**src/rtl/spi_xfer_seq.sv**
```systemverilog
`timescale 1ns/1ps
`default_nettype none
// ============================================================================
// Module   : spi_xfer_seq
// Purpose  : Transaction sequencer in front of spi_core. Accepts one transfer
//            descriptor at a time and loads the core frame counter. It owns
//            the active-low chip selects and times CS setup, st start/stop,
//            CS hold and the inter-transfer gap.
// Revision : 1.0 - initial release
// ----------------------------------------------------------------------------
// Ports
//   clk_i            in   clock
//   rst_n_i          in   asynchronous active-low reset
//   req_valid_i      in   descriptor valid
//   req_ready_o      out  descriptor accepted when valid && ready (idle only)
//   req_cs_i         in   target chip-select index
//   req_rwm_i        in   1 = read after cmd/addr, 0 = write only
//   req_trl_i        in   frames in transfer minus 1
//   req_cal_i        in   frame-count threshold for cmd/addr phase
//   abort_i          in   terminate current transfer
//   core_st_o        out  spi_core start
//   core_trl_valid_o out  spi_core frame-count load strobe
//   core_trl_o       out  spi_core frame count
//   core_cal_o       out  spi_core cmd/addr threshold, held until next accept
//   core_rwm_o       out  spi_core rw mode, held until next accept
//   core_busy_i      in   spi_core busy
//   core_last_i      in   spi_core last frame
//   nss_o            out  active-low chip selects, at most one low
//   busy_o           out  sequencer not idle
//   done_o           out  1-cycle pulse on transfer completion
//   aborted_o        out  1-cycle pulse with done_o when the transfer aborted
// ============================================================================
module spi_xfer_seq #(
  parameter int CS_NUM    = 4,
  parameter int TRL_WIDTH = 8,
  parameter int SETUP_CYC = 2,
  parameter int HOLD_CYC  = 2,
  parameter int GAP_CYC   = 4
) (
  input  logic                      clk_i,
  input  logic                      rst_n_i,
  input  logic                      req_valid_i,
  output logic                      req_ready_o,
  input  logic [$clog2(CS_NUM)-1:0] req_cs_i,
  input  logic                      req_rwm_i,
  input  logic [TRL_WIDTH-1:0]      req_trl_i,
  input  logic [TRL_WIDTH-1:0]      req_cal_i,
  input  logic                      abort_i,
  output logic                      core_st_o,
  output logic                      core_trl_valid_o,
  output logic [TRL_WIDTH-1:0]      core_trl_o,
  output logic [TRL_WIDTH-1:0]      core_cal_o,
  output logic                      core_rwm_o,
  input  logic                      core_busy_i,
  input  logic                      core_last_i,
  output logic [CS_NUM-1:0]         nss_o,
  output logic                      busy_o,
  output logic                      done_o,
  output logic                      aborted_o
);

  localparam int CS_W    = $clog2(CS_NUM);
  localparam int MAX_A   = (SETUP_CYC > HOLD_CYC) ? SETUP_CYC : HOLD_CYC;
  localparam int MAX_CYC = (MAX_A > GAP_CYC) ? MAX_A : GAP_CYC;
  localparam int CNT_W   = $clog2(MAX_CYC + 1);

  // Counters are loaded with N-1 on state entry so each timed state lasts
  // exactly N cycles; the exit fires when the count reaches zero.
  localparam logic [CNT_W-1:0] SETUP_LD = CNT_W'(SETUP_CYC - 1);
  localparam logic [CNT_W-1:0] HOLD_LD  = CNT_W'(HOLD_CYC - 1);
  localparam logic [CNT_W-1:0] GAP_LD   = CNT_W'(GAP_CYC - 1);

  typedef enum logic [2:0] {
    S_IDLE  = 3'd0,
    S_LOAD  = 3'd1,
    S_SETUP = 3'd2,
    S_XFER  = 3'd3,
    S_HOLD  = 3'd4,
    S_GAP   = 3'd5
  } state_t;

  state_t                 state_q, state_d;
  logic [CNT_W-1:0]       cnt_q, cnt_d;
  logic [CS_NUM-1:0]      nss_q, nss_d;
  logic [TRL_WIDTH-1:0]   trl_q, trl_d;
  logic [TRL_WIDTH-1:0]   cal_q, cal_d;
  logic                   rwm_q, rwm_d;
  logic                   st_q, st_d;
  logic                   seen_busy_q, seen_busy_d;
  logic                   abort_q, abort_d;
  logic                   done_q, done_d;
  logic                   aborted_q, aborted_d;
  logic                   abort_hit;
  logic [CS_NUM-1:0]      cs_dec;

  // An out-of-range index matches no bit, so no chip select is asserted.
  always_comb begin
    cs_dec = '1;
    for (int i = 0; i < CS_NUM; i++) begin
      if (req_cs_i == CS_W'(i)) cs_dec[i] = 1'b0;
    end
  end

  always_ff @(posedge clk_i or negedge rst_n_i) begin
    if (!rst_n_i) begin
      state_q     <= S_IDLE;
      cnt_q       <= '0;
      nss_q       <= '1;
      trl_q       <= '0;
      cal_q       <= '0;
      rwm_q       <= 1'b0;
      st_q        <= 1'b0;
      seen_busy_q <= 1'b0;
      abort_q     <= 1'b0;
      done_q      <= 1'b0;
      aborted_q   <= 1'b0;
    end else begin
      state_q     <= state_d;
      cnt_q       <= cnt_d;
      nss_q       <= nss_d;
      trl_q       <= trl_d;
      cal_q       <= cal_d;
      rwm_q       <= rwm_d;
      st_q        <= st_d;
      seen_busy_q <= seen_busy_d;
      abort_q     <= abort_d;
      done_q      <= done_d;
      aborted_q   <= aborted_d;
    end
  end

  always_comb begin
    state_d     = state_q;
    cnt_d       = cnt_q;
    nss_d       = nss_q;
    trl_d       = trl_q;
    cal_d       = cal_q;
    rwm_d       = rwm_q;
    st_d        = st_q;
    seen_busy_d = seen_busy_q;
    abort_d     = abort_q;
    done_d      = 1'b0;
    aborted_d   = 1'b0;
    abort_hit   = 1'b0;

    case (state_q)
      S_IDLE: begin
        if (req_valid_i) begin
          state_d = S_LOAD;
          nss_d   = cs_dec;
          trl_d   = req_trl_i;
          cal_d   = req_cal_i;
          rwm_d   = req_rwm_i;
          abort_d = 1'b0;
        end
      end
      S_LOAD: begin
        if (abort_i) begin
          abort_hit = 1'b1;
        end else begin
          state_d = S_SETUP;
          cnt_d   = SETUP_LD;
        end
      end
      S_SETUP: begin
        if (abort_i) begin
          abort_hit = 1'b1;
        end else if (cnt_q == '0) begin
          state_d     = S_XFER;
          st_d        = 1'b1;
          seen_busy_d = 1'b0;
        end else begin
          cnt_d = cnt_q - 1'b1;
        end
      end
      S_XFER: begin
        // last is only trusted once the core has reported busy for this
        // transfer; before that it may reflect the previous frame count.
        if (abort_i) begin
          abort_hit = 1'b1;
        end else if (seen_busy_q && core_last_i) begin
          state_d = S_HOLD;
          st_d    = 1'b0;
          cnt_d   = HOLD_LD;
        end else if (core_busy_i) begin
          seen_busy_d = 1'b1;
        end
      end
      S_HOLD: begin
        if (cnt_q == '0) begin
          state_d   = S_GAP;
          cnt_d     = GAP_LD;
          nss_d     = '1;
          done_d    = 1'b1;
          aborted_d = abort_q;
          abort_d   = 1'b0;
        end else begin
          cnt_d = cnt_q - 1'b1;
        end
      end
      S_GAP: begin
        if (cnt_q == '0) begin
          state_d = S_IDLE;
        end else begin
          cnt_d = cnt_q - 1'b1;
        end
      end
      default: begin
        state_d = S_IDLE;
      end
    endcase

    if (abort_hit) begin
      state_d = S_HOLD;
      st_d    = 1'b0;
      cnt_d   = HOLD_LD;
      abort_d = 1'b1;
    end
  end

  assign req_ready_o      = (state_q == S_IDLE);
  assign busy_o           = (state_q != S_IDLE);
  assign core_trl_valid_o = (state_q == S_LOAD);
  assign core_trl_o       = trl_q;
  assign core_cal_o       = cal_q;
  assign core_rwm_o       = rwm_q;
  assign core_st_o        = st_q;
  assign nss_o            = nss_q;
  assign done_o           = done_q;
  assign aborted_o        = aborted_q;

endmodule
`default_nettype wire

```
**config.mk**
```make
export PLATFORM = ihp-sg13g2
export DESIGN_NAME = spi_xfer_seq
export DESIGN_NICKNAME = d
export VERILOG_FILES = /design/src/rtl/spi_xfer_seq.sv
export SDC_FILE = /design/constraint.sdc
export NUM_CORES = 1
export LEC_CHECK = 0
export BUFFER_PORTS_ARGS = -buffer_cell sg13g2_buf_2
export CAP_MARGIN = 5
export CORE_UTILIZATION = 40
export CTS_CLUSTER_DIAMETER = 60
export DETAILED_ROUTE_END_ITERATION = 12
export PLACE_DENSITY = 0.61
export SKIP_LAST_GASP = 1
export SYNTH_ARGS = -nofsm -noshare
export SYNTH_HDL_FRONTEND = slang
export SYNTH_SLANG_ARGS = --single-unit
export TNS_END_PERCENT = 50
```
**constraint.sdc**
```tcl
create_clock -name clk_i -period 1.1 [get_ports clk_i]
set_input_delay 0.11 -clock clk_i [delete_from_list [all_inputs] [get_ports clk_i]]
set_output_delay 0.11 -clock clk_i [all_outputs]
set_load 0.05 [all_outputs]
```
======== Yosys cells after proc, flatten, opt, wreduce, memory -nomap -nowiden ========
Cells that the tools add are included.
cells by class
  $lt $le $gt $ge ......................... 0
  multipliers ............................. 0
  reductions and logical operators ........ 18
  shifts and indexed selects .............. 0
  div/mod/pow operators ................... 0
  equal/unequal tests ..................... 23
  add/subtract/negate cells ............... 1
  mux-type cells .......................... 46
  bitwise gates (word level) .............. 0
operator list
  operator               count
  $mux W3                16
  $mux W1                22
  $ne A3 B3 Y1 const B   6
  $pmux W3 S6            1
  $pmux W3 S5            1
  $ne A2 B2 Y1 const B   7
  $reduce_and A5 Y1      2
  $reduce_bool A3 Y1     3
  $mux W4                2
  $pmux W4 S2            1
  $reduce_and A8 Y1      1
  $eq A3 B2 Y1 const B   2
  $eq A3 B3 Y1 const B   2
  $logic_not A3 Y1       2
  $ne A3 B2 Y1 const B   2
  $pmux W1 S2            3
  $reduce_and A3 Y1      2
  $reduce_and A6 Y1      1
  $reduce_bool A6 Y1     1
  $eq A2 B2 Y1 const B   2
  $reduce_bool A2 Y1     2
  $eq A3 B1 Y1 const B   1
  $reduce_or A3 Y1       1
  $sub A3 B1 Y3 const B  1
  4 further kinds        4
storage, ports and cells
  output and inout port bits .............. 27
  bits in latches ......................... 0
  ROM bits ................................ 0
  input bits .............................. 25
  register bits ........................... 32
  word-level logic and storage cells ...... 99
  memories ................................ 0
  bits in writable memories ............... 0

======== Longest topological paths before layout ========
Gate-level depths: netlist of the first run.
  depth after elaboration ................. 5
  gate-level depth with buffers ........... 6
  gate-level depth less buffers ........... 4

======== Least setup slack after synthesis of the first run ========
Ideal clock, no wire load.
  path type ............................... reg2reg
  start ................................... register state_q[0]
  end ..................................... register nss_q[0], in the netlist nss_o[0]
  arrival ................................. 1.140 ns
  setup time .............................. 0.131 ns
  required time ........................... 0.969 ns
  period minus slack after synthesis ...... 1.271 ns
  path buffers ............................ 1
  stages on the path, launching flop included .. 6
  slack ................................... -0.171 ns
  cells stage by stage .................... dfrbpq_1 buf_8 nor3_2 inv_1 or4_1 o21ai_1
on the way
  cells in the longest elaborated chain, start to end .. 3
RTL lines
  item                                                                        line  RTL
  start, declared                                                             82    state_t state_q, state_d;
  start signal, assigned                                                      118   state_q <= state_d;
  $logic_not A3 Y1 *                                                          -
  net req_ready_o                                                             43    output logic req_ready_o,
  $ne A2 B2 Y1 (no source line) / $reduce_bool A2 Y1 (equally long branches)  -
  $reduce_and A3 Y1 (no source line)                                          -
  end signal, assigned                                                        120   nss_q <= nss_d;
  end, declared                                                               84    logic [CS_NUM-1:0] nss_q, nss_d;
The timed path passes the listed nets; every way through them passes the cells marked *.
A chain may end at the register's enable or synchronous reset.

======== Worst setup path in the final report of the first run ========
  start ................................... register cnt_q[0]
  end ..................................... register cnt_q[1]
on the way
  cells in the longest elaborated chain, start to end .. 5
RTL lines
  item                                                      line      RTL
  start, declared                                           83        logic [CNT_W-1:0] cnt_q, cnt_d;
  start signal, assigned                                    119       cnt_q <= cnt_d;
  $sub A3 B1 Y3 / $logic_not A3 Y1 (equally long branches)  -
  $mux W3                                                   168, 202
  $mux W3                                                   166       if (abort_i) begin
  $pmux W3 S5 *                                             146       case (state_q)
  $mux W3 *                                                 213       if (abort_hit) begin
Mark *: on every way between the ends. The rest lies on a longest branch, timed or not. The select of a mux whose other input is x is not followed.

==> results of run 1 <==
==> logic make-up (layout without fill, tap and decap cells) <==
logic type             Yosys count  in the layout  share of synthesized area, %
AND/OR/NAND/NOR                 44             44                         14.82
AO/OA/AOI/OAI                   35             35                         12.09
flip-flops                      32             32                         54.72
buffers and inverters           19             93                         6.967
multiplexers                    18             18                         11.40
==> worst max-delay path, delay by kind of cell (launching register included) <==
| kind | cells | cell delay, ns |
|---|---|---|
| and+or+nand+nor | 1 | 0.24 |
| DFF | 1 | 0.23 |
| AOI/OAI and AO/OA | 3 | 0.30 |
| buffers and inverters | 1 | 0.13 |
==> layer usage <==
metal	track usage [%]	wire [um]	share of wire [%]
Metal5	0	3	0.052
Metal2	14.06	2763	48
Metal4	0.1336	305	5.3
Metal3	9.552	2711	47
==> power by group through the flow <==
stage	Combinational (mW)	Sequential [mW]	Clock [mW]
after global placement	2.26	2.47	0
final	2.31	2.49	0.565
after floorplan	1.18	2.99	0
after CTS	2.30	2.48	0.581
after detailed placement	2.29	2.50	0
after global routing	2.49	2.53	0.631
==> Yosys cell counts <==
cell,instances
nand3_1,2
a21o_1,1
a22oi_1,2
nand2_1,4
nor2b_1,2
a221oi_1,4
and2_1,4
nand2b_1,7
o21ai_1,14
buf_8,5
nor2_1,8
or2_2,1
mux2_1,18
or2_1,4
nor3_2,1
and4_1,2
or3_1,1
a21oi_1,14
inv_1,11
buf_1,3
nor3_1,2
nand3b_1,3
nor2_2,1
dfrbpq_1,32
or4_1,2
==> final cells by class <==
type / count / area [um2] / area share, %
flip-flops and latches: 32 / 1571 / 44.71
multi-input cells: 97 / 1112 / 31.65
repair buffers: 73 / 638.7 / 18.17
clock buffers: 9 / 130.6 / 3.717
inverters: 11 / 61.69 / 1.755
==> state kept, by name, summed over array words and instances (netlist names) <==
name         count
core_cal_o       8
core_trl_o       8
nss_o            4
cnt_q            3
state_q          3
abort_q          1
aborted_o        1
core_rwm_o       1
core_st_o        1
done_o           1
seen_busy_q      1
==> stage by stage <==
| stage | power (mW) | setup TNS, ns | utilization, % |
|---|---|---|---|
| floorplan | 4.173 | -1.522 | - |
| global placement | 4.727 | 0 | 48.10 |
| detailed placement | 4.786 | 0 | 48.10 |
| CTS | 5.364 | 0 | 49.97 |
| global route | 5.654 | -0.0005285 | 50.31 |
| finish | 5.361 | 0 | 50.31 |
==> repair_timing <==
item / in CTS / in global routing
gates resized for setup: 0 / 6
setup buffers: 0 / 0
endpoints found under the setup margin: 0 / 11
==> worst min path at each step <==
stage	start	endpoint	slack [ns]	depth (start not counted)
2_1_floorplan	rst_n_i	abort_q	0.21	0
3_3_place_gp	abort_q	aborted_o	0.28	1
3_5_place_dp	abort_q	aborted_o	0.28	1
4_1_cts	req_rwm_i	core_rwm_o	0.07	2
5_1_grt	req_trl_i[0]	core_trl_o[0]	0.07	2
6_report	req_rwm_i	core_rwm_o	0.08	2
==> run_summary.xml, run 1 <==
<?xml version="1.0" encoding="UTF-8"?>
<metrics>
  <group name="clock_network">
    <metric name="cts_htree_levels" unit="">3</metric>
    <metric name="cts-buffers-inserted" unit="">9</metric>
    <metric name="cts_tree" unit="">built</metric>
    <metric name="cts.clk_slew.worst_paths" unit="ns">0.04</metric>
    <metric name="clock-sinks" unit="">32</metric>
    <metric name="cts.root.buffer_cell" unit="">buf_4</metric>
    <metric name="holdBufCountCts" unit="">0</metric>
    <metric name="cts_buffer_depth" unit="">2</metric>
    <metric name="worst_skew_pair.late_latency" unit="ns">0.22</metric>
  </group>
  <group name="outcome">
    <metric name="outcome" unit="">completed</metric>
  </group>
  <group name="global_routing">
    <metric name="grt_pass1_vias" unit="">1394</metric>
    <metric name="global_route.usage.total" unit="%">5.803</metric>
    <metric name="grt_max_degree" unit="">9</metric>
    <metric name="grt.overflow.total" unit="">0</metric>
    <metric name="wire_length_of_the_first_global_routing_pass" unit="mm">8.906</metric>
    <metric name="grt_antenna_before_repair" unit="">0</metric>
  </group>
  <group name="power">
    <metric name="p_seq_share" unit="%">46.4</metric>
    <metric name="combinationalPowerShare" unit="%">43.1</metric>
    <metric name="worst_ir_drop_vdd" unit="uV">6673</metric>
    <metric name="p_sw" unit="mW">1.910</metric>
    <metric name="power.leakage" unit="nW">237.5</metric>
    <metric name="pwr-share-clk" unit="%">10.5</metric>
    <metric name="powerDensity" unit="nW/um2">1525</metric>
    <metric name="cell_internal_pwr" unit="mW">3.450</metric>
    <metric name="power.switching_fraction" unit="%">35.64</metric>
  </group>
  <group name="cells_and_area">
    <metric name="layoutNonFillerInstCount" unit="">222</metric>
    <metric name="layout.cells.most_common_list" unit="">buf_2 (56), dfrbpq_1 (30), mux2_1 (18), buf_1 (16)</metric>
    <metric name="post-route-cell-area" unit="um2">3514</metric>
    <metric name="diodes" unit="">0</metric>
    <metric name="final_layout_size_suffix_gt1_share" unit="%">33.78</metric>
    <metric name="layout_commonest_cell" unit="">buf_2</metric>
    <metric name="fin_nets" unit="">249</metric>
    <metric name="fillers" unit="">402</metric>
    <metric name="area_delta_synth_final" unit="%">22.67</metric>
  </group>
  <group name="place">
    <metric name="place.detailed.hpwl" unit="mm">4.614</metric>
    <metric name="gp_routability_congestion" unit="">0.4958</metric>
    <metric name="io_buffers" unit="">51</metric>
    <metric name="dpl.cell_count" unit="">213</metric>
    <metric name="postPlaceCellArea" unit="um2">3360</metric>
    <metric name="pre_cts_ws" unit="ns">0.06633</metric>
  </group>
  <group name="setup_path">
    <metric name="timing.critical_path.slowest_cell_delay" unit="ns">0.24</metric>
    <metric name="timing.critical_path.from_type" unit="">register</metric>
    <metric name="critical-path-top-cell-by-count" unit="">o21ai_1</metric>
    <metric name="cp_data_arrival_time" unit="ns">1.12</metric>
    <metric name="timing.reg2reg.worst_path_depth" unit="">5</metric>
    <metric name="timing.critical_path.from" unit="">cnt_q[0]</metric>
    <metric name="reg2reg_from" unit="">cnt_q[0]</metric>
    <metric name="regToRegEndpoint" unit="">cnt_q[1]</metric>
    <metric name="endpoint" unit="">cnt_q[1]</metric>
    <metric name="worstPathCellList" unit="">buf_1 &gt; or4_1 &gt; o21ai_1 &gt; a221oi_1 &gt; o21ai_1</metric>
    <metric name="critical_path_required" unit="ns">1.19</metric>
    <metric name="critical_path_class" unit="">register to register</metric>
    <metric name="worst_setup_path_end_kind" unit="">register</metric>
    <metric name="slowest_stage" unit="">or4_1</metric>
    <metric name="r2r_slack" unit="ns">0.08</metric>
    <metric name="crit_fanout" unit="">6</metric>
  </group>
  <group name="timing">
    <metric name="achievable_clock_frequency" unit="MHz">975.6</metric>
    <metric name="finalClockSkew" unit="ns">0.006906</metric>
    <metric name="slew_viol_final" unit="">0</metric>
    <metric name="tightest_pin_transition" unit="ns">0.1999</metric>
    <metric name="hold_slack" unit="ns">0.07950</metric>
    <metric name="worst_slew_margin_rel" unit="%">92.03</metric>
    <metric name="report.final.setup_viol" unit="">0</metric>
    <metric name="worst_slack" unit="ns">0.07501</metric>
    <metric name="fanout_violations" unit="">0</metric>
    <metric name="rsz0062_at_grt" unit="">true</metric>
    <metric name="fin_crit_sh" unit="%">93.18</metric>
    <metric name="min_period" unit="ns">1.025</metric>
    <metric name="final-hold-violation-count" unit="">0</metric>
  </group>
  <group name="die">
    <metric name="core_area" unit="um2">6985</metric>
    <metric name="dieArea" unit="um2">14310</metric>
    <metric name="pin_count" unit="">52</metric>
    <metric name="placement_rows" unit="">22</metric>
    <metric name="die_wd" unit="um">119.6</metric>
    <metric name="tapcell.inserted" unit="">0</metric>
    <metric name="die_height" unit="um">119.6</metric>
    <metric name="initial_core_util" unit="%">41.01</metric>
  </group>
  <group name="yosys">
    <metric name="yosysSeqAreaShare" unit="%">54.72</metric>
    <metric name="synth.top_cells.by_area" unit="">dfrbpq_1 (55%), mux2_1 (11%), a21oi_1 (4.4%)</metric>
    <metric name="post_synth_inst_count" unit="">148</metric>
    <metric name="seq_cells_post_synth" unit="">32</metric>
    <metric name="postSynthNetCount" unit="">173</metric>
    <metric name="synth_top_cell_by_area" unit="">dfrbpq_1</metric>
    <metric name="syn_area" unit="um2">2865</metric>
    <metric name="synth.lib_cells_used.distinct" unit="">25</metric>
    <metric name="postSynthAreaPerCell" unit="um2">19.36</metric>
    <metric name="syn_warnings" unit="">1</metric>
    <metric name="synth_largest_type_area_fraction" unit="%">54.72</metric>
  </group>
  <group name="hold_path">
    <metric name="worst_hold_path_type" unit="">primary input to register</metric>
  </group>
  <group name="route">
    <metric name="avgViaCountPerCell" unit="">6.122</metric>
    <metric name="wl_per_instance" unit="um">26.06</metric>
    <metric name="detailroute.via_count" unit="">1359</metric>
    <metric name="routed_wirelength" unit="mm">5.785</metric>
    <metric name="drt_drc_violations_left" unit="">0</metric>
    <metric name="drt-initial-drc-count" unit="">112</metric>
    <metric name="drt_pass1_iterations" unit="">4</metric>
    <metric name="postRouteAntennaNets" unit="">0</metric>
  </group>
  <group name="job">
    <metric name="max_cap_viol_count" unit="">0</metric>
  </group>
</metrics>
Power figures use the tool's default switching activity.
==> inputs of run 2 (changes only) <==
--- a/config.mk
+++ b/config.mk
@@ -7,2 +7,3 @@
 export LEC_CHECK = 0
+export ABC_AREA = 1
 export BUFFER_PORTS_ARGS = -buffer_cell sg13g2_buf_2
==> constraint.sdc (replaced) <==
create_clock -name clk_i -period 1.1 [get_ports clk_i]
set_input_delay 0.22 -clock clk_i [delete_from_list [all_inputs] [get_ports clk_i]]
set_output_delay 0.22 -clock clk_i [all_outputs]
set_load 0.05 [all_outputs]
==> run 2 against run 1 <==
Setup slack lost 0.064 ns. Synthesized cell count grew 2.7%. Sequential cell count is the same. Via count shrank 2.0%. First-iteration DRC count shrank 24%. Final area grew 1.7%. Non-clock buffer count is the same. Sequential share of layout area shrank 0.68 points. Cell count grew 7.2%. Critical path depth grew 2. Combinational power grew 8%. Register-to-register slack lost 0.06 ns.
==> run_summary.xml, run 2 <==
<?xml version="1.0" encoding="UTF-8"?>
<metrics>
  <group name="yosys">
    <metric name="syn_warnings" unit="">1</metric>
    <metric name="synth.lib_cells_used.distinct" unit="">24</metric>
    <metric name="post_synth_inst_count" unit="">152</metric>
    <metric name="postSynthAreaPerCell" unit="um2">18.41</metric>
    <metric name="seq_cells_post_synth" unit="">32</metric>
    <metric name="dominantRegCellSynth" unit="">dfrbpq_1</metric>
    <metric name="synth.top_cells.by_count" unit="">dfrbpq_1 (32), nand2_1 (29), mux2_1 (17)</metric>
    <metric name="yosysSeqAreaShare" unit="%">56.03</metric>
    <metric name="synth.top_cells.by_area" unit="">dfrbpq_1 (56%), mux2_1 (11%), nand2_1 (7.5%)</metric>
    <metric name="post-synth-top-count-cell" unit="">dfrbpq_1</metric>
    <metric name="synth_largest_type_area_fraction" unit="%">56.03</metric>
    <metric name="postSynthNetCount" unit="">177</metric>
    <metric name="syn_area" unit="um2">2798</metric>
    <metric name="synth_top_cell_by_area" unit="">dfrbpq_1</metric>
  </group>
  <group name="route">
    <metric name="drt_drc_violations_left" unit="">0</metric>
    <metric name="detailroute.via_count" unit="">1332</metric>
    <metric name="wl_per_instance" unit="um">24.52</metric>
    <metric name="drt-initial-drc-count" unit="">85</metric>
    <metric name="postRouteAntennaNets" unit="">0</metric>
    <metric name="routed_wirelength" unit="mm">5.835</metric>
    <metric name="avgViaCountPerCell" unit="">5.597</metric>
    <metric name="drt_pass1_iterations" unit="">4</metric>
  </group>
  <group name="power">
    <metric name="power.leakage" unit="nW">208.0</metric>
    <metric name="power.switching_fraction" unit="%">36.80</metric>
    <metric name="cell_internal_pwr" unit="mW">3.597</metric>
    <metric name="p_seq_share" unit="%">44.7</metric>
    <metric name="combinationalPowerShare" unit="%">43.8</metric>
    <metric name="pwr-share-clk" unit="%">11.6</metric>
    <metric name="worst_ir_drop_vdd" unit="uV">10190</metric>
    <metric name="powerDensity" unit="nW/um2">1593</metric>
    <metric name="p_sw" unit="mW">2.094</metric>
    <metric name="report.power.total" unit="mW">5.691</metric>
  </group>
  <group name="timing">
    <metric name="worst_slew_margin_rel" unit="%">91.32</metric>
    <metric name="fanout_violations" unit="">0</metric>
    <metric name="achievable_clock_frequency" unit="MHz">918.6</metric>
    <metric name="final-hold-violation-count" unit="">0</metric>
    <metric name="min_period" unit="ns">1.089</metric>
    <metric name="report.final.setup_viol" unit="">0</metric>
    <metric name="tightest_pin_transition" unit="ns">0.2178</metric>
    <metric name="slew_viol_final" unit="">0</metric>
    <metric name="rsz0062_at_grt" unit="">true</metric>
    <metric name="tns" unit="ns">0</metric>
    <metric name="finalClockSkew" unit="ns">0.004732</metric>
    <metric name="fin_crit_sh" unit="%">98.96</metric>
  </group>
  <group name="global_routing">
    <metric name="grt_pass1_vias" unit="">1333</metric>
    <metric name="grt.overflow.total" unit="">0</metric>
    <metric name="grt_antenna_before_repair" unit="">0</metric>
    <metric name="global_route.usage.total" unit="%">5.918</metric>
    <metric name="wire_length_of_the_first_global_routing_pass" unit="mm">8.784</metric>
    <metric name="grt_max_degree" unit="">9</metric>
  </group>
  <group name="setup_path">
    <metric name="worst_setup_path_end_kind" unit="">register</metric>
    <metric name="cp_data_arrival_time" unit="ns">1.19</metric>
    <metric name="crit_fanout" unit="">4</metric>
    <metric name="timing.critical_path.from" unit="">state_q[2]</metric>
    <metric name="critical_path_class" unit="">register to register</metric>
    <metric name="timing.critical_path.from_type" unit="">register</metric>
    <metric name="reg2reg_from" unit="">state_q[2]</metric>
    <metric name="critical_path_required" unit="ns">1.20</metric>
  </group>
  <group name="die">
    <metric name="core_area" unit="um2">6592</metric>
    <metric name="initial_core_util" unit="%">42.44</metric>
    <metric name="tapcell.inserted" unit="">0</metric>
    <metric name="dieArea" unit="um2">14070</metric>
    <metric name="pin_count" unit="">52</metric>
    <metric name="placement_rows" unit="">21</metric>
    <metric name="die_wd" unit="um">118.6</metric>
    <metric name="die_height" unit="um">118.6</metric>
  </group>
  <group name="cells_and_area">
    <metric name="fin_nets" unit="">258</metric>
    <metric name="final_layout_size_suffix_gt1_share" unit="%">34.45</metric>
    <metric name="area_delta_synth_final" unit="%">27.69</metric>
    <metric name="layout_commonest_cell" unit="">buf_2</metric>
    <metric name="diodes" unit="">0</metric>
    <metric name="layout.cells.most_common_list" unit="">buf_2 (52), dfrbpq_1 (29), nand2_1 (28), buf_1 (26), mux2_1 (17)</metric>
  </group>
  <group name="clock_network">
    <metric name="cts.clk_slew.worst_paths" unit="ns">0.04</metric>
    <metric name="worst_skew_pair.late_latency" unit="ns">0.22</metric>
    <metric name="holdBufCountCts" unit="">0</metric>
    <metric name="cts.root.buffer_cell" unit="">buf_4</metric>
    <metric name="cts_htree_levels" unit="">3</metric>
    <metric name="clock-sinks" unit="">32</metric>
    <metric name="cts_buffer_depth" unit="">2</metric>
    <metric name="cts-buffers-inserted" unit="">9</metric>
    <metric name="cts_tree" unit="">built</metric>
  </group>
  <group name="place">
    <metric name="gp_routability_congestion" unit="">0.4765</metric>
    <metric name="place.detailed.hpwl" unit="mm">4.338</metric>
    <metric name="io_buffers" unit="">51</metric>
  </group>
  <group name="outcome">
    <metric name="outcome" unit="">completed</metric>
  </group>
  <group name="job">
    <metric name="max_cap_viol_count" unit="">0</metric>
  </group>
  <group name="hold_path">
    <metric name="worst_hold_path_type" unit="">primary input to register</metric>
    <metric name="min-delay-start" unit="">core_busy_i</metric>
  </group>
</metrics>
run 2: cell count changes in the layout (fill, tap and decap cells not counted), moves of 4 or more:
cell and delta:
nand2b_1 -5, a221oi_1 -4, nand2_2 +6, nand2_1 +24, a21oi_1 -8, nand4_1 +5, or2_1 -4, buf_2 -4
o21ai_1 -7, inv_1 +4, buf_1 +10, nand3_1 +8
run 2: power groups by stage:
stage | clock, mW | combinational [mW] | sequential [mW]
floorplan | 0 | 1.26 | 3.06
global placement | 0 | 2.32 | 2.54
detailed placement | 0 | 2.34 | 2.56
CTS | 0.684 | 2.39 | 2.54
global route | 0.739 | 2.71 | 2.59
finish | 0.660 | 2.49 | 2.54
run 2: repair_timing:
| action | in CTS | in global routing |
|---|---|---|
| hold endpoints to repair | 0 | 0 |
| gates resized for setup | 3 | 5 |
| setup endpoints to repair | 2 | 11 |
| setup buffers | 0 | 11 |
| pin swaps | 1 | 5 |
run 2: path summary, 6_finish.rpt:
path                                  to  slack, ns  depth (start not counted)
max in group asynchronous  core_trl_o[3]       0.59                          2
min reg2reg                    aborted_o       0.28                          1
min                          seen_busy_q       0.18                          3
min in group asynchronous  core_cal_o[1]       0.22                          1
max reg2reg                   state_q[0]       0.01                          7
max                           state_q[0]       0.01                          7
run 2: layout make-up:
type,count,area (um2)
timing repair buffer,73,647.7
sequential,32,1573
fill,380,3019
multi-input combinational,99,1051
clock buffer,16,181.4
inverter,18,119.8
run 2: metrics by stage:
| stage | cell area [um2] | hold slack (ns) | instances | setup WS (ns) | util (%) |
|---|---|---|---|---|---|
| after floorplan | 2821 | 0.2566 | 152 | -0.02482 | - |
| after global placement | 3275 | 0.2689 | 211 | 0.02222 | 49.68 |
| after detailed placement | 3275 | 0.2692 | 211 | 0.03837 | 49.68 |
| after CTS | 3473 | 0.1752 | 227 | 0.01531 | 52.68 |
| after global routing | 3573 | 0.1608 | 238 | -0.05418 | 54.20 |
| final | 3573 | 0.1838 | 238 | 0.01145 | 54.20 |
run 2: kinds of logic after synthesis:
family	share of synthesized area (%)
buffers and inverters	7.069
multiplexers	11.02
flip-flops	56.03
AND/OR/NAND/NOR	20.17
AO/OA/AOI/OAI	5.188
XOR/XNOR	0.5188
run 2: metal layers:
metal	wire (um)	global-route usage (%)	up-vias
Metal1	-	-	698
Metal4	97	0	0
Metal5	0	0	-
Metal2	3102	14.74	612
Metal3	2635	9.566	22
run 2: worst max-delay path: stages (launching register included):
cell      delay (ns)
dfrbpq_2        0.24
buf_1           0.11
nand3_1         0.13
nand3_1         0.09
nand3_1         0.16
buf_1           0.13
nand3_1         0.05
nand2_1         0.06
==> inputs of run 3 (changes only) <==
REMOVE_ABC_BUFFERS = 1   (was not set)
==> run 3 against run 2 <==
Final area shrank 2.2%. Register-to-register slack better by 0.06 ns. Utilization down 1.2 points. Power down 2.9%. Highest routed layer unchanged. Largest power group unchanged. Sequential cell count unchanged. Hold slack improved by 0.013 ns. Die area unchanged.
==> run_summary.xml, run 3 (same netlist as run 2, synthesis figures left out) <==
<?xml version="1.0" encoding="UTF-8"?>
<metrics>
  <group name="clock_network">
    <metric name="holdBufCountCts" unit="">0</metric>
    <metric name="cts_htree_levels" unit="">3</metric>
    <metric name="worst_skew_pair.late_latency" unit="ns">0.21</metric>
    <metric name="cts.root.buffer_cell" unit="">buf_4</metric>
    <metric name="clock-sinks" unit="">32</metric>
    <metric name="cts_buffer_depth" unit="">2</metric>
    <metric name="cts-buffers-inserted" unit="">9</metric>
    <metric name="cts.clk_slew.worst_paths" unit="ns">0.04</metric>
    <metric name="cts_tree" unit="">built</metric>
  </group>
  <group name="setup_path">
    <metric name="critical_path_class" unit="">register to output port</metric>
    <metric name="worstPathCellList" unit="">nor2_2 &gt; nand2_2 &gt; inv_2 &gt; buf_4</metric>
    <metric name="timing.reg2reg.worst_path_depth" unit="">7</metric>
    <metric name="timing.critical_path.slowest_cell_delay" unit="ns">0.21</metric>
    <metric name="timing.critical_path.from_type" unit="">register</metric>
    <metric name="crit_cells" unit="">4</metric>
    <metric name="crit_fanout" unit="">6</metric>
    <metric name="cp_data_arrival_time" unit="ns">0.80</metric>
    <metric name="r2r_slack" unit="ns">0.08</metric>
    <metric name="critical_path_required" unit="ns">0.88</metric>
    <metric name="reg2reg_from" unit="">state_q[0]</metric>
    <metric name="slowest_stage" unit="">dfrbpq_2</metric>
    <metric name="critPathBufInv" unit="">2</metric>
    <metric name="regToRegEndpoint" unit="">nss_o[0]</metric>
    <metric name="worst_setup_path_end_kind" unit="">output port</metric>
    <metric name="timing.critical_path.max_delay_family" unit="">simple AND/OR/NAND/NOR gates</metric>
  </group>
  <group name="cells_and_area">
    <metric name="layout_commonest_cell" unit="">buf_2</metric>
    <metric name="post-route-cell-area" unit="um2">3495</metric>
    <metric name="fin_nets" unit="">255</metric>
    <metric name="area_delta_synth_final" unit="%">24.90</metric>
    <metric name="seq_area" unit="um2">1573</metric>
    <metric name="fillers" unit="">378</metric>
    <metric name="layout.cells.most_common_list" unit="">buf_2 (51), nand2_1 (29), dfrbpq_1 (29), mux2_1 (17)</metric>
    <metric name="diodes" unit="">0</metric>
    <metric name="final_layout_size_suffix_gt1_share" unit="%">35.53</metric>
    <metric name="area_of_combinational_cells_with_multiple_inputs" unit="um2">1047</metric>
  </group>
  <group name="die">
    <metric name="pin_count" unit="">52</metric>
    <metric name="dieArea" unit="um2">14070</metric>
    <metric name="initial_core_util" unit="%">42.44</metric>
    <metric name="tapcell.inserted" unit="">0</metric>
    <metric name="placement_rows" unit="">21</metric>
    <metric name="core_area" unit="um2">6592</metric>
    <metric name="die_height" unit="um">118.6</metric>
    <metric name="die_wd" unit="um">118.6</metric>
  </group>
  <group name="timing">
    <metric name="fanout_violations" unit="">0</metric>
    <metric name="min_period" unit="ns">1.025</metric>
    <metric name="worst_slew_margin_rel" unit="%">91.19</metric>
    <metric name="report.final.setup_viol" unit="">0</metric>
    <metric name="achievable_clock_frequency" unit="MHz">975.9</metric>
    <metric name="hold_slack" unit="ns">0.1964</metric>
    <metric name="final-hold-violation-count" unit="">0</metric>
    <metric name="tightest_pin_transition" unit="ns">0.2209</metric>
    <metric name="slew_viol_final" unit="">0</metric>
    <metric name="finalClockSkew" unit="ns">0.004566</metric>
    <metric name="fin_crit_sh" unit="%">93.16</metric>
    <metric name="worst_slack" unit="ns">0.07527</metric>
  </group>
  <group name="power">
    <metric name="powerDensity" unit="nW/um2">1581</metric>
    <metric name="power.leakage" unit="nW">213.7</metric>
    <metric name="worst_ir_drop_vdd" unit="uV">17390</metric>
  </group>
  <group name="global_routing">
    <metric name="grt.overflow.total" unit="">0</metric>
    <metric name="global_route.usage.metal3" unit="%">9.745</metric>
    <metric name="global_route.usage.total" unit="%">5.334</metric>
    <metric name="busiest_layer" unit="">Metal2</metric>
    <metric name="wire_length_of_the_first_global_routing_pass" unit="mm">8.157</metric>
    <metric name="grt_pass1_vias" unit="">1288</metric>
    <metric name="grt_use_metal2" unit="%">11.79</metric>
    <metric name="grt_antenna_before_repair" unit="">0</metric>
    <metric name="grt_max_degree" unit="">9</metric>
    <metric name="metal4_usage" unit="%">0</metric>
  </group>
  <group name="route">
    <metric name="detailroute.via_count" unit="">1263</metric>
    <metric name="avgViaCountPerCell" unit="">5.539</metric>
    <metric name="drt-initial-drc-count" unit="">41</metric>
    <metric name="wl_per_instance" unit="um">23.37</metric>
    <metric name="postRouteAntennaNets" unit="">0</metric>
    <metric name="drt_pass1_iterations" unit="">4</metric>
    <metric name="drt_drc_violations_left" unit="">0</metric>
    <metric name="routed_wirelength" unit="mm">5.329</metric>
  </group>
  <group name="place">
    <metric name="gp_routability_congestion" unit="">0.4980</metric>
    <metric name="postPlaceCellArea" unit="um2">3260</metric>
    <metric name="pre_cts_ws" unit="ns">0.009804</metric>
    <metric name="place.detailed.hpwl" unit="mm">4.265</metric>
    <metric name="io_buffers" unit="">51</metric>
  </group>
  <group name="outcome">
    <metric name="outcome" unit="">completed</metric>
  </group>
  <group name="hold_path">
    <metric name="min-delay-start" unit="">req_cs_i[0]</metric>
    <metric name="hold_path_depth" unit="">3</metric>
    <metric name="min_to" unit="">nss_o[1]</metric>
    <metric name="worst_hold_path_type" unit="">primary input to register</metric>
  </group>
  <group name="job">
    <metric name="max_cap_viol_count" unit="">0</metric>
  </group>
</metrics>
run 3: cell types whose count changed in the layout (fill, tap and decap cells not counted), sizes merged:
| cell | delta |
|---|---|
| buf | -10 |
run 3: worst reg2reg max path: stages, from the launching register on:
cell and delay (ns):
dfrbpq_2 0.21, nor2_2 0.11, nand2_2 0.10, inv_2 0.05, nand2_2 0.11, nand2_2 0.11, nand4_1 0.14, o21ai_1 0.06
run 3: worst max-delay path by stage:
stage	start	endpoint	slack (ns)
6_report	state_q[0]	req_ready_o	0.08
3_5_place_dp	state_q[0]	core_trl_o[2]	0.01
2_1_floorplan	state_q[1]	nss_o[0]	-0.30
5_1_grt	state_q[0]	nss_o[0]	-0.003
3_3_place_gp	state_q[2]	state_q[1]	0.08
4_1_cts	state_q[0]	core_trl_o[2]	-0.007
run 3: power breakdown:
part / internal, mW / switching (mW)
clock network: 0.298 / 0.255
registers: 2.33 / 0.216
logic: 0.881 / 1.54
run 3: metrics by stage:
stage	total power, mW	util [%]	setup TNS [ns]	std cells
after floorplan	4.184	-	-4.630	149
after global placement	4.832	49.46	0	211
after detailed placement	4.875	49.46	0	211
after CTS	5.463	51.67	-0.007022	220
after global routing	5.825	53.01	-0.003251	228
final	5.525	53.01	0	228
run 3: timing repair:
action / in CTS / in global routing
gates resized for setup: 3 / 6
setup endpoints to repair: 3 / 25
pin swaps: 0 / 4
setup buffers: 0 / 8
gates cloned: 0 / 0
run 3: routing by layer:
metal | part of all wire, % | routed length (um) | vias to the layer above
Metal1 | - | - | 681
Metal2 | 49 | 2594 | 572
Metal3 | 51 | 2692 | 10
Metal4 | 0.79 | 42 | 0
Metal5 | 0 | 0 | -
run 3: cell type report:
class / count / share of cell area [%]
inverters: 18 / 3.271
repair buffers: 70 / 18.02
multi-input cells: 99 / 29.96
flip-flops and latches: 32 / 45.02
clock buffers: 9 / 3.738
